**src/rtl/bus_unit.sv**
```systemverilog
// Bus interface stage: drives the multiplexed address/data pins from the PC or data pointer,
// owns the PC, captures read bytes into IR/operand buffer and synchronises READY/HOLD.
module bus_unit #(
    parameter int unsigned SYNC_STG = 2,
    parameter logic [15:0] PC_RST   = 16'h0000
) (
    input  logic        clk_,
    input  logic        rst_,
    input  logic [11:0] oenb,
    input  logic        pc_ld,
    input  logic [15:0] pc_in,
    input  logic [15:0] dptr,
    input  logic [7:0]  wdata,
    input  logic [7:0]  ad_in,
    output logic [7:0]  ad_out,
    output logic        ad_oe,
    output logic [7:0]  a_hi,
    output logic        a_hi_oe,
    input  logic        ready_pin,
    input  logic        hold_pin,
    output logic [1:0]  ipin,
    output logic        holda,
    output logic [15:0] pc,
    output logic [7:0]  ir,
    output logic        ir_new,
    output logic [15:0] opnd,
    output logic [1:0]  opnd_cnt,
    output logic [7:0]  rdata,
    output logic        rd_strobe
);

    localparam int unsigned OeAddl = 0;
    localparam int unsigned OeAddh = 1;
    localparam int unsigned OeData = 2;
    localparam int unsigned OeRegr = 3;
    localparam int unsigned OeRegw = 4;
    localparam int unsigned OeCwr  = 5;
    localparam int unsigned OeMore = 6;
    localparam int unsigned OeUppc = 7;
    localparam int unsigned OePdat = 8;
    localparam int unsigned OeNext = 9;
    localparam int unsigned OeAle  = 10;
    localparam int unsigned OeRd3  = 11;

    logic [15:0] addr_sel;
    logic [15:0] pc_q, pc_d, addr_q, addr_d, opnd_q, opnd_d;
    logic [7:0]  ir_q, ir_d, wdata_q, wdata_d, rdata_q, rdata_d;
    logic [1:0]  opnd_cnt_q, opnd_cnt_d;
    logic        ir_new_q, ir_new_d, rd_strobe_q, rd_strobe_d, holda_q, holda_d;
    logic        ready_s, hold_s;

    // REGR, MORE and NEXT carry no meaning for this stage.
    logic unused_oenb;
    assign unused_oenb = oenb[OeRegr] ^ oenb[OeMore] ^ oenb[OeNext];

    if (SYNC_STG == 0) begin : g_no_sync
        assign ready_s = ready_pin;
        assign hold_s  = hold_pin;
    end else begin : g_sync
        logic [SYNC_STG-1:0] rdy_sync_q, rdy_sync_d, hld_sync_q, hld_sync_d;

        always_comb begin
            rdy_sync_d    = rdy_sync_q;
            hld_sync_d    = hld_sync_q;
            rdy_sync_d[0] = ready_pin;
            hld_sync_d[0] = hold_pin;
            for (int i = 1; i < SYNC_STG; i++) begin
                rdy_sync_d[i] = rdy_sync_q[i-1];
                hld_sync_d[i] = hld_sync_q[i-1];
            end
        end

        always_ff @(posedge clk_ or posedge rst_) begin
            if (rst_) begin
                rdy_sync_q <= '0;
                hld_sync_q <= '0;
            end else begin
                rdy_sync_q <= rdy_sync_d;
                hld_sync_q <= hld_sync_d;
            end
        end

        assign ready_s = rdy_sync_q[SYNC_STG-1];
        assign hold_s  = hld_sync_q[SYNC_STG-1];
    end

    always_comb begin
        addr_sel = oenb[OePdat] ? dptr : pc_q;
        ad_oe    = oenb[OeAddl] | oenb[OeData];
        a_hi_oe  = oenb[OeAddh];
        if (oenb[OeAle]) begin
            ad_out = addr_sel[7:0];
            a_hi   = addr_sel[15:8];
        end else begin
            ad_out = oenb[OeAddl] ? addr_q[7:0] : wdata_q;
            a_hi   = addr_q[15:8];
        end
    end

    always_comb begin
        addr_d      = addr_q;
        wdata_d     = wdata_q;
        pc_d        = pc_q;
        ir_d        = ir_q;
        opnd_d      = opnd_q;
        opnd_cnt_d  = opnd_cnt_q;
        rdata_d     = rdata_q;
        ir_new_d    = 1'b0;
        rd_strobe_d = 1'b0;
        holda_d     = hold_s & ~oenb[OeAddh];

        if (oenb[OeAle]) begin
            addr_d  = addr_sel;
            wdata_d = wdata;
        end

        if (pc_ld) begin
            pc_d = pc_in;
        end else if (oenb[OeUppc]) begin
            pc_d = pc_q + 16'd1;
        end

        // Opcode capture wins over operand capture if both are strobed.
        if (oenb[OeRd3]) begin
            if (oenb[OeCwr]) begin
                ir_d        = ad_in;
                opnd_d      = '0;
                opnd_cnt_d  = '0;
                ir_new_d    = 1'b1;
                rdata_d     = ad_in;
                rd_strobe_d = 1'b1;
            end else if (oenb[OeRegw]) begin
                if (opnd_cnt_q == 2'd0) begin
                    opnd_d[7:0] = ad_in;
                    opnd_cnt_d  = 2'd1;
                end else begin
                    opnd_d[15:8] = ad_in;
                    opnd_cnt_d   = 2'd2;
                end
                rdata_d     = ad_in;
                rd_strobe_d = 1'b1;
            end
        end
    end

    always_ff @(posedge clk_ or posedge rst_) begin
        if (rst_) begin
            pc_q        <= PC_RST;
            addr_q      <= '0;
            wdata_q     <= '0;
            ir_q        <= '0;
            opnd_q      <= '0;
            opnd_cnt_q  <= '0;
            rdata_q     <= '0;
            ir_new_q    <= 1'b0;
            rd_strobe_q <= 1'b0;
            holda_q     <= 1'b0;
        end else begin
            pc_q        <= pc_d;
            addr_q      <= addr_d;
            wdata_q     <= wdata_d;
            ir_q        <= ir_d;
            opnd_q      <= opnd_d;
            opnd_cnt_q  <= opnd_cnt_d;
            rdata_q     <= rdata_d;
            ir_new_q    <= ir_new_d;
            rd_strobe_q <= rd_strobe_d;
            holda_q     <= holda_d;
        end
    end

    assign ipin      = {hold_s, ready_s};
    assign holda     = holda_q;
    assign pc        = pc_q;
    assign ir        = ir_q;
    assign ir_new    = ir_new_q;
    assign opnd      = opnd_q;
    assign opnd_cnt  = opnd_cnt_q;
    assign rdata     = rdata_q;
    assign rd_strobe = rd_strobe_q;

endmodule

```
**config.mk**
```make
export PLATFORM = ihp-sg13g2
export DESIGN_NAME = bus_unit
export DESIGN_NICKNAME = d
export VERILOG_FILES = /design/src/rtl/bus_unit.sv
export SDC_FILE = /design/constraint.sdc
export NUM_CORES = 1
export LEC_CHECK = 0
export ABC_AREA = 1
export ABC_CLOCK_PERIOD_IN_PS = 5070
export BUFFER_PORTS_ARGS = -buffer_cell sg13g2_buf_2
export CORE_ASPECT_RATIO = 1.4
export CORE_MARGIN = 25
export CORE_UTILIZATION = 30
export CTS_CLUSTER_DIAMETER = 150
export DETAILED_ROUTE_END_ITERATION = 6
export GPL_TIMING_DRIVEN = 0
export PLACE_DENSITY = 0.51
export SLEW_MARGIN = 10
export SYNTH_ARGS = -nofsm -noshare
export SYNTH_HDL_FRONTEND = slang
export SYNTH_SLANG_ARGS = --single-unit
```
**constraint.sdc**
```tcl
create_clock -name clk_ -period 5.07 [get_ports clk_]
set_clock_uncertainty 0.05 [all_clocks]
set_input_delay 0.2535 -clock clk_ [delete_from_list [all_inputs] [get_ports clk_]]
set_output_delay 0.2535 -clock clk_ [all_outputs]
set_load 0.01 [all_outputs]
```
==> After elaboration in Yosys (flattened, before gate mapping) <==
Index checks and enable logic that the tools add are counted.
W data, S select, Z words.
{ "word_totals": {"register_bits": 81, "output_inout_bits": 73} }
{ "op_classes": {"addsub": 1, "n_eq_ne": 1, "muxes": 20, "bitwise_logic": 3, "reduce_logical": 8} }
{ "op_table": {"columns": ["op", "n"], "rows": [
  ["$mux W16", 5],
  ["$mux W8", 7],
  ["$add A16 B1 Y16 const B", 1],
  ["$mux W2", 3],
  ["$reduce_and A3 Y1", 2],
  ["$reduce_bool A2 Y1", 3],
  ["$mux W1", 5],
  ["$reduce_and A2 Y1", 2],
  ["$logic_not A2 Y1", 1],
  ["$ne A2 B2 Y1 const B", 1],
  ["$and A1 B1 Y1", 1],
  ["$not A1 Y1", 1],
  ["$or A1 B1 Y1", 1]
]} }

==> Logic depth before layout (Yosys ltp) <==
Gate-level depths: netlist of run 1.
{ "depth": {"ltp_word": 4, "mapped_depth": 10, "ltp_nobuf": 10} }

==> Least setup slack after synthesis of run 1 <==
Ideal clock, no wire load.
{ "synth_timing": {"path_type": "register to register", "startpoint": "register pc_q[1] (netlist: pc[1])", "endpoint": "register pc_q[15] (netlist: pc[15])", "setup_ns": 0.119, "arrival_ns": 1.414, "path_slack_ns": 3.487, "path_stages_with_launch": 11, "n_path_buf": 0, "cell_sequence": "dfrbpq_1 > nand2_2 > nor3_2 > nand4_1 > nor3_2 > nand4_1 > nor3_2 > nand2_2 > nand2_1 > nand3_1 > nand2_1"} }
{ "synth_between": {"elab_chain_cells": 3} }
{ "synth_lines": {"columns": ["item", "line_no", "text"], "rows": [
  ["start, declared", "46", "logic [15:0] pc_q, pc_d, addr_q, addr_d, opnd_q, opnd_d;"],
  ["start signal, assigned", "159", "pc_q <= pc_d;"],
  ["$add A16 B1 Y16", "120", "pc_d = pc_q + 16'd1;"],
  ["$mux W16", "119", "end else if (oenb[OeUppc]) begin"],
  ["$mux W16", "117", "if (pc_ld) begin"]
]} }
Every way passes these cells. The select of a mux whose other input is x is not followed.
A chain may end at the register's enable or synchronous reset.

==> Worst setup path after layout of run 1 <==
Same ends and word-level chain as after synthesis.

==> results of run 1 <==
==> registers in the layout, indices dropped and copies added (netlist names), 2 cells and up <==
register,count
addr_q,16
g_sync.rdy_sync_q,2
g_sync.hld_sync_q,2
opnd,16
pc,16
rdata,8
wdata_q,8
opnd_cnt,2
ir,8
==> layout by cell type (no fill, tap or decap), types with 4 or more instances in the layout <==
cell,count
a21oi_1,18
a22oi_1,23
buf_1,53
buf_16,16
buf_2,132
dfrbpq_1,81
inv_1,76
mux2_1,11
nand2_1,43
nand2b_1,8
nand3_1,24
nor2_1,8
o21ai_1,71
xnor2_1,4
==> tightest hold or removal path, stage by stage <==
cell and delay, ns:
buf_2 0.06, nand2_1 0.04, o21ai_1 0.04
==> report_power, final <==
group	internal, mW	switching, mW
clock	0.481	0.221
sequential	0.942	0.0263
combinational	0.0863	0.113
total	1.51	0.360
==> through the flow <==
| stage | util (%) | instances | instance area, um^2 | hold WS, ns | power [mW] |
|---|---|---|---|---|---|
| CTS | 41.15 | 588 | 8929 | 0.07745 | 1.888 |
| global placement | 36.05 | 522 | 7824 | 0.1338 | 1.171 |
| detailed placement | 37.09 | 553 | 8049 | 0.1381 | 1.176 |
| floorplan | - | 390 | 6626 | 0.1336 | 1.068 |
| global route | 41.15 | 588 | 8929 | 0.07134 | 1.943 |
| finish | 41.15 | 588 | 8929 | 0.08667 | 1.870 |
==> final timing paths <==
kind	to	slack, ns	cells after the start
max in group asynchronous	pc[12]$_DFFE_PP0P_	4.07	5
worst min-delay path	wdata_q[7]$_DFFE_PP0P_	0.09	3
worst max-delay path	pc[15]$_DFFE_PP0P_	3.17	10
min in group asynchronous	pc[9]$_DFFE_PP0P_	0.30	3
worst min register to register	g_sync.rdy_sync_q[1]$_DFF_PP0_	0.14	0
worst max register to register	pc[15]$_DFFE_PP0P_	3.17	10
==> layout make-up <==
cell class	count	area (um^2)	share of cell area (%)
clock inverter	15	81.65	0.9144
clock buffer	17	749.3	8.393
buffer	22	159.7	1.788
sequential	81	3968	44.44
timing repair buffer	166	1471	16.48
inverter	62	339.3	3.800
multi-input combinational	225	2159	24.18
==> logic make-up after synthesis <==
group	after synthesis	share of synthesized area (%)
and+or+nand+nor	95	12.13
buffers and inverters	84	7.531
DFF	81	59.89
AOI/OAI and AO/OA	114	16.34
xor gates and xnor gates	5	1.095
muxes	11	3.012
==> layer usage <==
layer   track usage (%)  vias up  routed length, um
Metal3            10.26       53               8496
Metal1                -     1750                  -
Metal4                0        0                469
Metal5                0        -                  0
Metal2            15.40     1564               9266
==> results.json, run 1 <==
{
  "antenna_found_initial": 0,
  "fin_nets": 640,
  "htree_levels": 4,
  "drive_gt1_share_pct": 26.53,
  "synth_ff_type": "dfrbpq_1",
  "synthTopCellsByCount": "dfrbpq_1, o21ai_1, inv_1, nand2_1, nand3_1",
  "cts_made_buffers": 17,
  "violations": "max-fanout violations",
  "min_path_type": "in2reg",
  "core-area_mm2": 0.02170,
  "cpMostUsedCell": "nor3_2",
  "startpoint": "pc[1]$_DFFE_PP0P_",
  "r2r-start": "pc[1]$_DFFE_PP0P_",
  "dieArea_mm2": 0.03966,
  "nWellTaps": 0,
  "cts.clk_slew.worst_paths_ns": 0.03,
  "yosysSeqAreaShare_pct": 59.89,
  "antennaDiodeCount": 0,
  "fin_crit_sh_pct": 37.57,
  "rsz0062_at_grt": "false",
  "cts_resized": 0,
  "vias_per_cell": 5.726,
  "die_h_um": 225.8,
  "worstSkewPairLatency_ns": 0.30,
  "ctsHoldBuffers": 3,
  "cp_slowest_cell": "nand4_1",
  "ios": 138,
  "grt_max_degree": 17,
  "cp.arrival_ns": 2.03,
  "maxSlewViolCount": 0,
  "status": "finished with violations",
  "hpwlAfterDp_um": 15030,
  "drtPass1Iterations": 4,
  "worst_slew_pin_slew_ns": 0.3783,
  "end_kind": "flip-flop",
  "grt_first_pass_wirelength_um": 26910,
  "cp_data_required_time_ns": 5.19,
  "cts_setup_buffers": 0,
  "ys_types": 22,
  "port_buffers": 132,
  "syn_to_final_growth_pct": 34.75,
  "drc": 0,
  "synth_top_area_cell": "dfrbpq_1",
  "grt_pass1_vias": 3562,
  "start_util_pct": 30.54,
  "tns_ns": 0,
  "ir_drop_mv": 1.683,
  "path_buf_inv": 0,
  "cpLargestDelayFamily": "simple AND/OR/NAND/NOR gates",
  "cts_tree": "built",
  "ys_seq_elements": 81,
  "rows": 46,
  "chipWidth_um": 175.6,
  "power_density_mw_per_mm2": 209.4,
  "gp_congestion": 0.5704,
  "yosysMostFrequentCell": "dfrbpq_1",
  "crit_path_max_fanout": 5,
  "path_class": "reg2reg",
  "cts_root_buf": "buf_8",
  "leakagePower_nw": 848.1,
  "via_count": 3367,
  "drt_wl_total_um": 18230,
  "drv_fanout": 1,
  "detail_route.wl_per_cell_um": 31.01,
  "grt_use_total_pct": 6.283,
  "max-slew-margin-rel_pct": 84.91,
  "critPathLaunchType": "flip-flop",
  "synth.top_cell.area_share_pct": 59.89,
  "grt-ovfl-total": 0,
  "synth_fp_nets": 455,
  "drt_iter0_drc": 162,
  "worst_slack_ns": 3.165,
  "drv_cap": 0,
  "dp_slack_ns": 3.176,
  "hold_viol_final": 0,
  "syn_area_per_cell_um2": 16.99,
  "synth.cell_area_mm2": 0.006626,
  "hp-start": "wdata[7]",
  "fmax_mhz": 525.0,
  "fill_cells": 1383,
  "synthTopCellsByArea": "dfrbpq_1, o21ai_1, inv_1",
  "max_stage_delay_ns": 0.30,
  "crit_path_cell_trace": "nand2_2 -> nor3_2 -> nand4_1 -> nor3_2 -> nand4_1 -> nor3_2 -> nand2_2 -> nand2_1 -> nand3_1 -> nand2_1",
  "period_needed_ns": 1.905,
  "clk_path_buf_depth": 2,
  "syn_inst": 390,
  "drt.antenna.violating_nets": 0,
  "synth_warnings": 1,
  "cts.sinks": 81,
  "final-setup-viol-count": 0
}
Note: power is estimated with default switching activity, not from simulation.
==> inputs of run 2 (changes only) <==
--- a/config.mk
+++ b/config.mk
@@ -6,7 +6,7 @@
 export NUM_CORES = 1
 export LEC_CHECK = 0
 export ABC_AREA = 1
-export ABC_CLOCK_PERIOD_IN_PS = 5070
+export ABC_CLOCK_PERIOD_IN_PS = 1770
 export BUFFER_PORTS_ARGS = -buffer_cell sg13g2_buf_2
 export CORE_ASPECT_RATIO = 1.4
 export CORE_MARGIN = 25
==> constraint.sdc (replaced) <==
create_clock -name clk_ -period 1.77 [get_ports clk_]
set_clock_uncertainty 0.05 [all_clocks]
set_input_delay 0.0885 -clock clk_ [delete_from_list [all_inputs] [get_ports clk_]]
set_output_delay 0.0885 -clock clk_ [all_outputs]
set_load 0.01 [all_outputs]
==> results.json, run 2 (synthesis results as in run 1) <==
{
  "hpwlAfterDp_um": 15030,
  "drv_cap": 0,
  "detail_route.wl_per_cell_um": 29.43,
  "grt_pass1_vias": 3757,
  "syn_to_final_growth_pct": 47.73,
  "drt_wl_total_um": 18990,
  "gp_congestion": 0.5704,
  "grt-ovfl-total": 0,
  "holdWs_ns": 0.02107,
  "violations": "max-fanout violations",
  "cts_root_buf": "buf_8",
  "most-common-layout-cells": "buf_2, dfrbpq_1, inv_1",
  "p_total_mw": 5.428,
  "cpLargestDelayFamily": "simple AND/OR/NAND/NOR gates",
  "rows": 46,
  "maxSlewViolCount": 0,
  "layout_commonest_cell": "buf_2",
  "die_h_um": 225.8,
  "crit_path_max_fanout": 4,
  "power_density_mw_per_mm2": 554.5,
  "period_needed_ns": 1.677,
  "path_class": "reg2reg",
  "critPathLaunchType": "flip-flop",
  "min_path_type": "in2reg",
  "grt_max_degree": 17,
  "drive_gt1_share_pct": 24.34,
  "fill_cells": 1305,
  "nWellTaps": 0,
  "drc": 0,
  "final-setup-viol-count": 0,
  "start_util_pct": 30.54,
  "cts_made_buffers": 17,
  "cpMostUsedCell": "nor3_2",
  "worst_slack_ns": 0.09280,
  "worstSkewPairLatency_ns": 0.29,
  "ios": 138,
  "clk_path_buf_depth": 2,
  "path_buf_inv": 0,
  "via_count": 3672,
  "leakagePower_nw": 817.5,
  "drt.antenna.violating_nets": 0,
  "dieArea_mm2": 0.03966,
  "chipWidth_um": 175.6,
  "cts_tree": "built",
  "antennaDiodeCount": 0,
  "port_buffers": 132,
  "fin_nets": 697,
  "cts.clk_slew.worst_paths_ns": 0.03,
  "htree_levels": 4,
  "drt_iter0_drc": 197,
  "fmax_mhz": 596.2,
  "status": "finished with violations",
  "worst_slew_pin_slew_ns": 0.3788,
  "max_stage_delay_ns": 0.21,
  "dp_slack_ns": -0.1244,
  "core-area_mm2": 0.02170,
  "cp.arrival_ns": 1.80,
  "drv_fanout": 1,
  "cp_slowest_cell": "dfrbpq_1",
  "max-slew-margin-rel_pct": 84.89,
  "end_kind": "flip-flop",
  "grt_first_pass_wirelength_um": 28080,
  "vias_per_cell": 5.693,
  "cp_data_required_time_ns": 1.89,
  "drtPass1Iterations": 4,
  "cts.sinks": 81,
  "antenna_found_initial": 0,
  "crit_path_cell_trace": "nand2_2 -> nor3_2 -> nand4_1 -> nor3_2 -> nand4_1 -> nor3_2 -> nand2_2 -> nand2_1 -> nand3_1 -> nand2_1",
  "fin_crit_sh_pct": 94.76,
  "ir_drop_mv": 4.814,
  "grt_use_total_pct": 6.466,
  "hold_viol_final": 0
}
## run 2: cell count changes in the layout (fill, tap and decap cells not counted), sizes merged
cell	before	now
buf	202	210
dlygate4sd3	3	52
## run 2: worst min-delay path: cells and delay by family
kind	cells	cell delay [ns]
simple gates	1	0.06
compound gates	1	0.09
buf+inv	1	0.08
## run 2: path summary, 6_finish.rpt
| check | startpoint | endpoint | slack, ns | depth (start not counted) |
|---|---|---|---|---|
| setup / recovery | pc[0]$_DFFE_PP0P_ | pc[15]$_DFFE_PP0P_ | 0.09 | 10 |
| hold / removal | pc_ld | pc[6]$_DFFE_PP0P_ | 0.02 | 3 |
| setup reg to reg | pc[0]$_DFFE_PP0P_ | pc[15]$_DFFE_PP0P_ | 0.09 | 10 |
| hold reg to reg | g_sync.rdy_sync_q[0]$_DFF_PP0_ | g_sync.rdy_sync_q[1]$_DFF_PP0_ | 0.14 | 0 |
| max in group asynchronous | rst_ | pc[12]$_DFFE_PP0P_ | 0.92 | 5 |
| min in group asynchronous | rst_ | pc[9]$_DFFE_PP0P_ | 0.15 | 3 |
## run 2: routing by layer
layer / global-route usage (%) / vias to the layer above / routed length (um) / part of all wire [%]
Metal1: - / 1870 / - / -
Metal2: 16.39 / 1718 / 9802 / 52
Metal3: 10.14 / 84 / 8528 / 45
Metal4: 0 / 0 / 654 / 3.4
Metal5: 0 / - / 0 / 0
## run 2: where the power goes
| part | internal, mW | switching, mW |
|---|---|---|
| clock | 1.38 | 0.631 |
| sequential | 2.70 | 0.0755 |
| combinational | 0.306 | 0.339 |
| total | 4.38 | 1.05 |
## run 2: what timing repair did
action,in CTS,in global routing
hold buffers,52,0
setup endpoints to repair,3,12
setup buffers,2,6
resized for setup,0,1
hold endpoints to repair,75,0
pin swaps,2,6
## run 2: cell type report
| class | instances | area, um^2 | share of cell area [%] |
|---|---|---|---|
| clock inverter | 15 | 81.65 | 0.8341 |
| sequential | 81 | 3968 | 40.54 |
| buffer | 22 | 159.7 | 1.631 |
| clock buffer | 17 | 749.3 | 7.655 |
| inverter | 62 | 339.3 | 3.466 |
| timing repair buffer | 223 | 2332 | 23.82 |
| multi-input combinational | 225 | 2159 | 22.06 |
## run 2: stage by stage
stage | std cells | cell area (um^2) | setup TNS (ns) | util, %
2_1_floorplan | 390 | 6626 | 0 | -
5_1_grt | 645 | 9789 | -0.03459 | 45.11
3_3_place_gp | 522 | 7824 | -51.72 | 36.05
4_1_cts | 639 | 9743 | 0 | 44.90
6_report | 645 | 9789 | 0 | 45.11
3_5_place_dp | 553 | 8049 | -0.2422 | 37.09
